**src/rtl/dev_timer.sv**
```systemverilog
// Bus-mapped down-counting timer: CTRL/PRESET/COUNT/PRESC registers, IRQ out.
// Optional prescaler compiled in with `define TIMER_PRESCALE_EN.
module dev_timer #(
  parameter int PRESC_W = 8
) (
  input  logic        clk,
  input  logic        reset_n,
  input  logic [1:0]  Addr,
  input  logic        WE,
  input  logic [31:0] DIn,
  output logic [31:0] DOut,
  output logic        IRQ
);

  typedef enum logic [1:0] {
    IDLE,
    LOAD,
    CNT,
    INT
  } state_t;

  state_t      state;
  state_t      state_n;
  logic [3:0]  ctrl;
  logic [31:0] preset;
  logic [31:0] count;
  logic [31:0] count_n;
  logic        irq_flag;
  logic        flag_set;
  logic        en_clr;
  logic        tick;

  logic en;
  logic im;
  logic reload;
  logic ctrl_wr;
  logic preset_wr;

  assign en        = ctrl[0];
  assign im        = ctrl[3];
  assign reload    = (ctrl[2:1] == 2'b01);
  assign ctrl_wr   = WE && (Addr == 2'd0);
  assign preset_wr = WE && (Addr == 2'd1);

`ifdef TIMER_PRESCALE_EN
  logic [PRESC_W-1:0] presc;
  logic [PRESC_W-1:0] psc_cnt;

  assign tick = (psc_cnt == presc);

  always_ff @(posedge clk or negedge reset_n) begin
    if (!reset_n) begin
      presc   <= '0;
      psc_cnt <= '0;
    end else begin
      if (WE && (Addr == 2'd3))
        presc <= DIn[PRESC_W-1:0];
      if (state == LOAD)
        psc_cnt <= '0;
      else if (state == CNT)
        psc_cnt <= tick ? '0 : psc_cnt + 1'b1;
    end
  end
`else
  assign tick = 1'b1;
`endif

  always_ff @(posedge clk or negedge reset_n) begin
    if (!reset_n)
      state <= IDLE;
    else
      state <= state_n;
  end

  always_comb begin
    state_n  = state;
    count_n  = count;
    flag_set = 1'b0;
    en_clr   = 1'b0;
    case (state)
      IDLE: begin
        if (en)
          state_n = LOAD;
      end
      LOAD: begin
        count_n = preset;
        state_n = CNT;
      end
      CNT: begin
        if (!en) begin
          state_n = IDLE;
        end else if (count == 32'd0) begin
          state_n  = INT;
          flag_set = !reload;
        end else if (tick) begin
          count_n = count - 32'd1;
          if (count == 32'd1) begin
            state_n  = INT;
            flag_set = !reload;
          end
        end
      end
      INT: begin
        if (reload) begin
          state_n = LOAD;
        end else begin
          en_clr  = 1'b1;
          state_n = IDLE;
        end
      end
      default: state_n = IDLE;
    endcase
  end

  // A bus write to CTRL beats the FSM's one-shot Enable clear.
  always_ff @(posedge clk or negedge reset_n) begin
    if (!reset_n) begin
      ctrl     <= '0;
      preset   <= '0;
      count    <= '0;
      irq_flag <= 1'b0;
    end else begin
      count <= count_n;
      if (preset_wr)
        preset <= DIn;
      if (ctrl_wr)
        ctrl <= DIn[3:0];
      else if (en_clr)
        ctrl[0] <= 1'b0;
      if (ctrl_wr)
        irq_flag <= 1'b0;
      else if (flag_set)
        irq_flag <= 1'b1;
    end
  end

  assign IRQ = im && (irq_flag || ((state == INT) && reload));

  always_comb begin
    DOut = '0;
    unique case (Addr)
      2'd0: DOut = {28'd0, ctrl};
      2'd1: DOut = preset;
      2'd2: DOut = count;
`ifdef TIMER_PRESCALE_EN
      2'd3: DOut = {{(32-PRESC_W){1'b0}}, presc};
`else
      2'd3: DOut = {{(32-PRESC_W){1'b0}}, {PRESC_W{1'b0}}};
`endif
    endcase
  end

endmodule

```
**config.mk**
```make
export PLATFORM = ihp-sg13g2
export DESIGN_NAME = dev_timer
export DESIGN_NICKNAME = d
export VERILOG_FILES = /design/src/rtl/dev_timer.sv
export SDC_FILE = /design/constraint.sdc
export NUM_CORES = 1
export LEC_CHECK = 0
export ABC_AREA = 1
export BUFFER_PORTS_ARGS = -buffer_cell sg13g2_buf_2
export CORE_ASPECT_RATIO = 1.25
export CORE_MARGIN = 18
export CORE_UTILIZATION = 58
export DETAILED_ROUTE_END_ITERATION = 7
export PLACE_DENSITY = 0.8
export SLEW_MARGIN = 5
export SYNTH_ARGS = -nofsm -noshare
export SYNTH_HDL_FRONTEND = slang
export SYNTH_SLANG_ARGS = --single-unit
```
**constraint.sdc**
```tcl
create_clock -name clk -period 1.5 [get_ports clk]
set_input_delay 0.45 -clock clk [delete_from_list [all_inputs] [get_ports clk]]
set_output_delay 0.45 -clock clk [all_outputs]
set_load 0.05 [all_outputs]
```
==> impl_results.md <==
* Cell Area, Placed at 8690 µm²
* Total number of vias at 4,221
* Critical path class: input pin to output pin
* Final max-slew violation count at 0
* Worst-margin pin slew at 263 ps
* Pin count of the biggest net entering global routing at 17
* Critical-path maximum fanout at 8
* Ports at 70
* Vias per cell at 5.94
* Hold Path Depth at 2
* Post-DP HPWL at 12.3 mm
* Tap Cells at 0
* Largest cells by area after synthesis: dfrbpq_1 (46%), nand2_1 (13%), o21ai_1 (7.8%)
* Setup Viol. Count Final at 18
* Max Cap Viol at 0
* Num CTS Buffers at 17
* Leakage at 0.263 µW
* Core area at 12,700 µm²
* Violated checks: max-fanout violations, negative setup slack
* Routed Metal2 length at 9.40 mm
* Wirelength per Cell at 23.4 µm
* Final Critical Period at 1540 ps
* Max clock buf depth at 2
* Fraction of layout cells with a size suffix above 1 at 0.266
* Die W at 138 µm
* Hold WC Path Type: register to register
* Synth Area per Inst at 13.8 µm²
* Worst skew pair latency at 340 ps
* I/O Buffers at 69
* Initial antenna violation count at 0
* Synth Register Bits at 71
* Syn Nets at 586
* Peak VDD IR at 10000 µV
* Endpoints failing hold at 0
* Grt total ovfl at 0
* Crit path required time at 1050 ps
* Final WL at 16.7 mm
* Vias in the first global route at 4,073
* Root Driver: buf_4
* CP Capture Type: output pin
* Max transition margin at 0.895
* First-pass GRT wire length at 26.2 mm
* WL Metal4 at 964 µm
* CTS tree: done
* Max-fanout violation count at 1
* Status: finished, violations left
* Synth area leader: dfrbpq_1
* Initial DRT Pass Iterations at 5
* Power density over the cells at 770 nW/µm²
* Fin nets at 741
* GRT Resource Usage Total at 0.103
* Clock transition at path regs at 30 ps
* Gpl congestion at 0.489
* Synthesized area at 7560 µm²
* Achievable Freq at 647 MHz
* Die Ht at 164 µm
* Die Area at 22,600 µm²
* Unrepaired setup endpoints after global routing: yes
* Design area at 9870 µm²
* Arrival time at the worst endpoint at 1090 ps
* Final Cycle Share at 1.03
* WL Metal3 at 6.26 mm
* Remaining antenna violation count at 0
* ANT cells at 0
* CTS sink count at 71
* DRC at 0
* Initial DRC count at 409
* Syn Inst Count at 549
* Cell Rows at 33
* Clock skew at 5.57 ps
* Startpoint types: input pin
* Sequential area share after synthesis at 0.460
* Netlist cell types at 25
* Reg2reg path depth at 10
* CTS H-tree lvls at 4
* Total power at 7600 µW
* Final worst slack at -44.7 ps
* Top-area cell type share of the netlist area at 0.460
* Yosys warning total at 1
* Initial Util at 0.596
* Final design utilization at 0.778
* Syn-to-layout area delta at 30.6%
* Hold WS at 293 ps
layout make-up:
class	instances	area (µm²)
Multi-Input combinational cell	392	3530
Fill cell	530	2820
Sequential cell	71	3480
Clock inverter	9	49.0
Inverter	61	359
Clock buffer	17	392
Timing Repair Buffer	161	2060
path summary, 6_finish.rpt:
kind                            startpoint    endpoint  slack, ps
worst max register to register   count[27]   count[19]         70
min in group asynchronous          reset_n   count[27]        370
worst min-delay path             count[31]   count[31]        290
worst max-delay path               Addr[0]    DOut[26]        -40
max in group asynchronous          reset_n  preset[12]        740
worst min register to register   count[31]   count[31]        290
Yosys cell counts:
master      n
a22oi_1     5
inv_1      56
nand4_1     3
inv_2       4
nor3_1      5
nand2b_1   10
nor2b_1     3
buf_8       6
mux2_1     14
xnor2_1     3
inv_4       1
nor2_1     57
buf_1      16
buf_2       2
a21oi_1    38
nor3_2      2
dfrbpq_1   71
nand3_1    22
o21ai_1    65
nand2_1   132
nor2_2      8
nor4_1      2
nor2b_2     1
buf_4       1
nand2_2    22
power by group:
group          internal [µW]  switching (µW)
sequential              3360             345
clock                    821             523
combinational           1010            1540
total                   5190            2400
state kept, by name, indices dropped and copies added, names as in the netlist:
| signal | cells |
|---|---|
| preset | 32 |
| ctrl | 4 |
| count | 32 |
| state | 2 |
| irq_flag | 1 |
cell families after synthesis:
| kind of cell | share of synthesized area |
|---|---|
| multiplexers | 0.0336 |
| XOR/XNOR | 0.00576 |
| AO/OA/AOI/OAI | 0.131 |
| AND/OR/NAND/NOR | 0.286 |
| flip-flops | 0.460 |
| buffers and inverters | 0.0840 |
repair_timing:
item                                    in CTS  in global routing
setup buffers                                6                 12
hold endpoints to repair                     0                  0
pin swaps                                    2                 11
endpoints found under the setup margin      36                 52
gates cloned                                 0                  0
hold buffers                                 0                  0
resized for setup                           66                 27
critical path, cell delays in order:
cell     delay (ps)
buf_16           60
inv_8            20
nand2_2          80
buf_8           120
buf_8            80
o21ai_1         120
buf_4           170
stage by stage:
step,setup WS (ps),TNS [ps],std cells
2_1_floorplan,-49.7,-869,549
3_3_place_gp,-107,-2510,666
3_5_place_dp,-128,-2730,667
4_1_cts,-37.3,-418,699
5_1_grt,-108,-1380,711
6_report,-44.7,-234,711
routing by layer:
metal   track usage  part of all wire  vias to the layer above
Metal1            -                 -                     2140
Metal2        0.299              0.56                     1876
Metal3        0.134              0.38                      200
Metal4      0.00360             0.058                        5
Metal5            0            0.0022                        -
placed cells by master (no fill, tap or decap), types with 22 or more instances in the layout:
cell type and count:
inv_1 63, buf_2 45, buf_8 38, buf_4 37, nand3_1 22, a21oi_1 36, nand2_1 115, nor2_1 55
o21ai_1 65, nand2_2 39, dfrbpq_1 68, buf_1 53
Note: power is estimated with default switching activity, not from simulation.
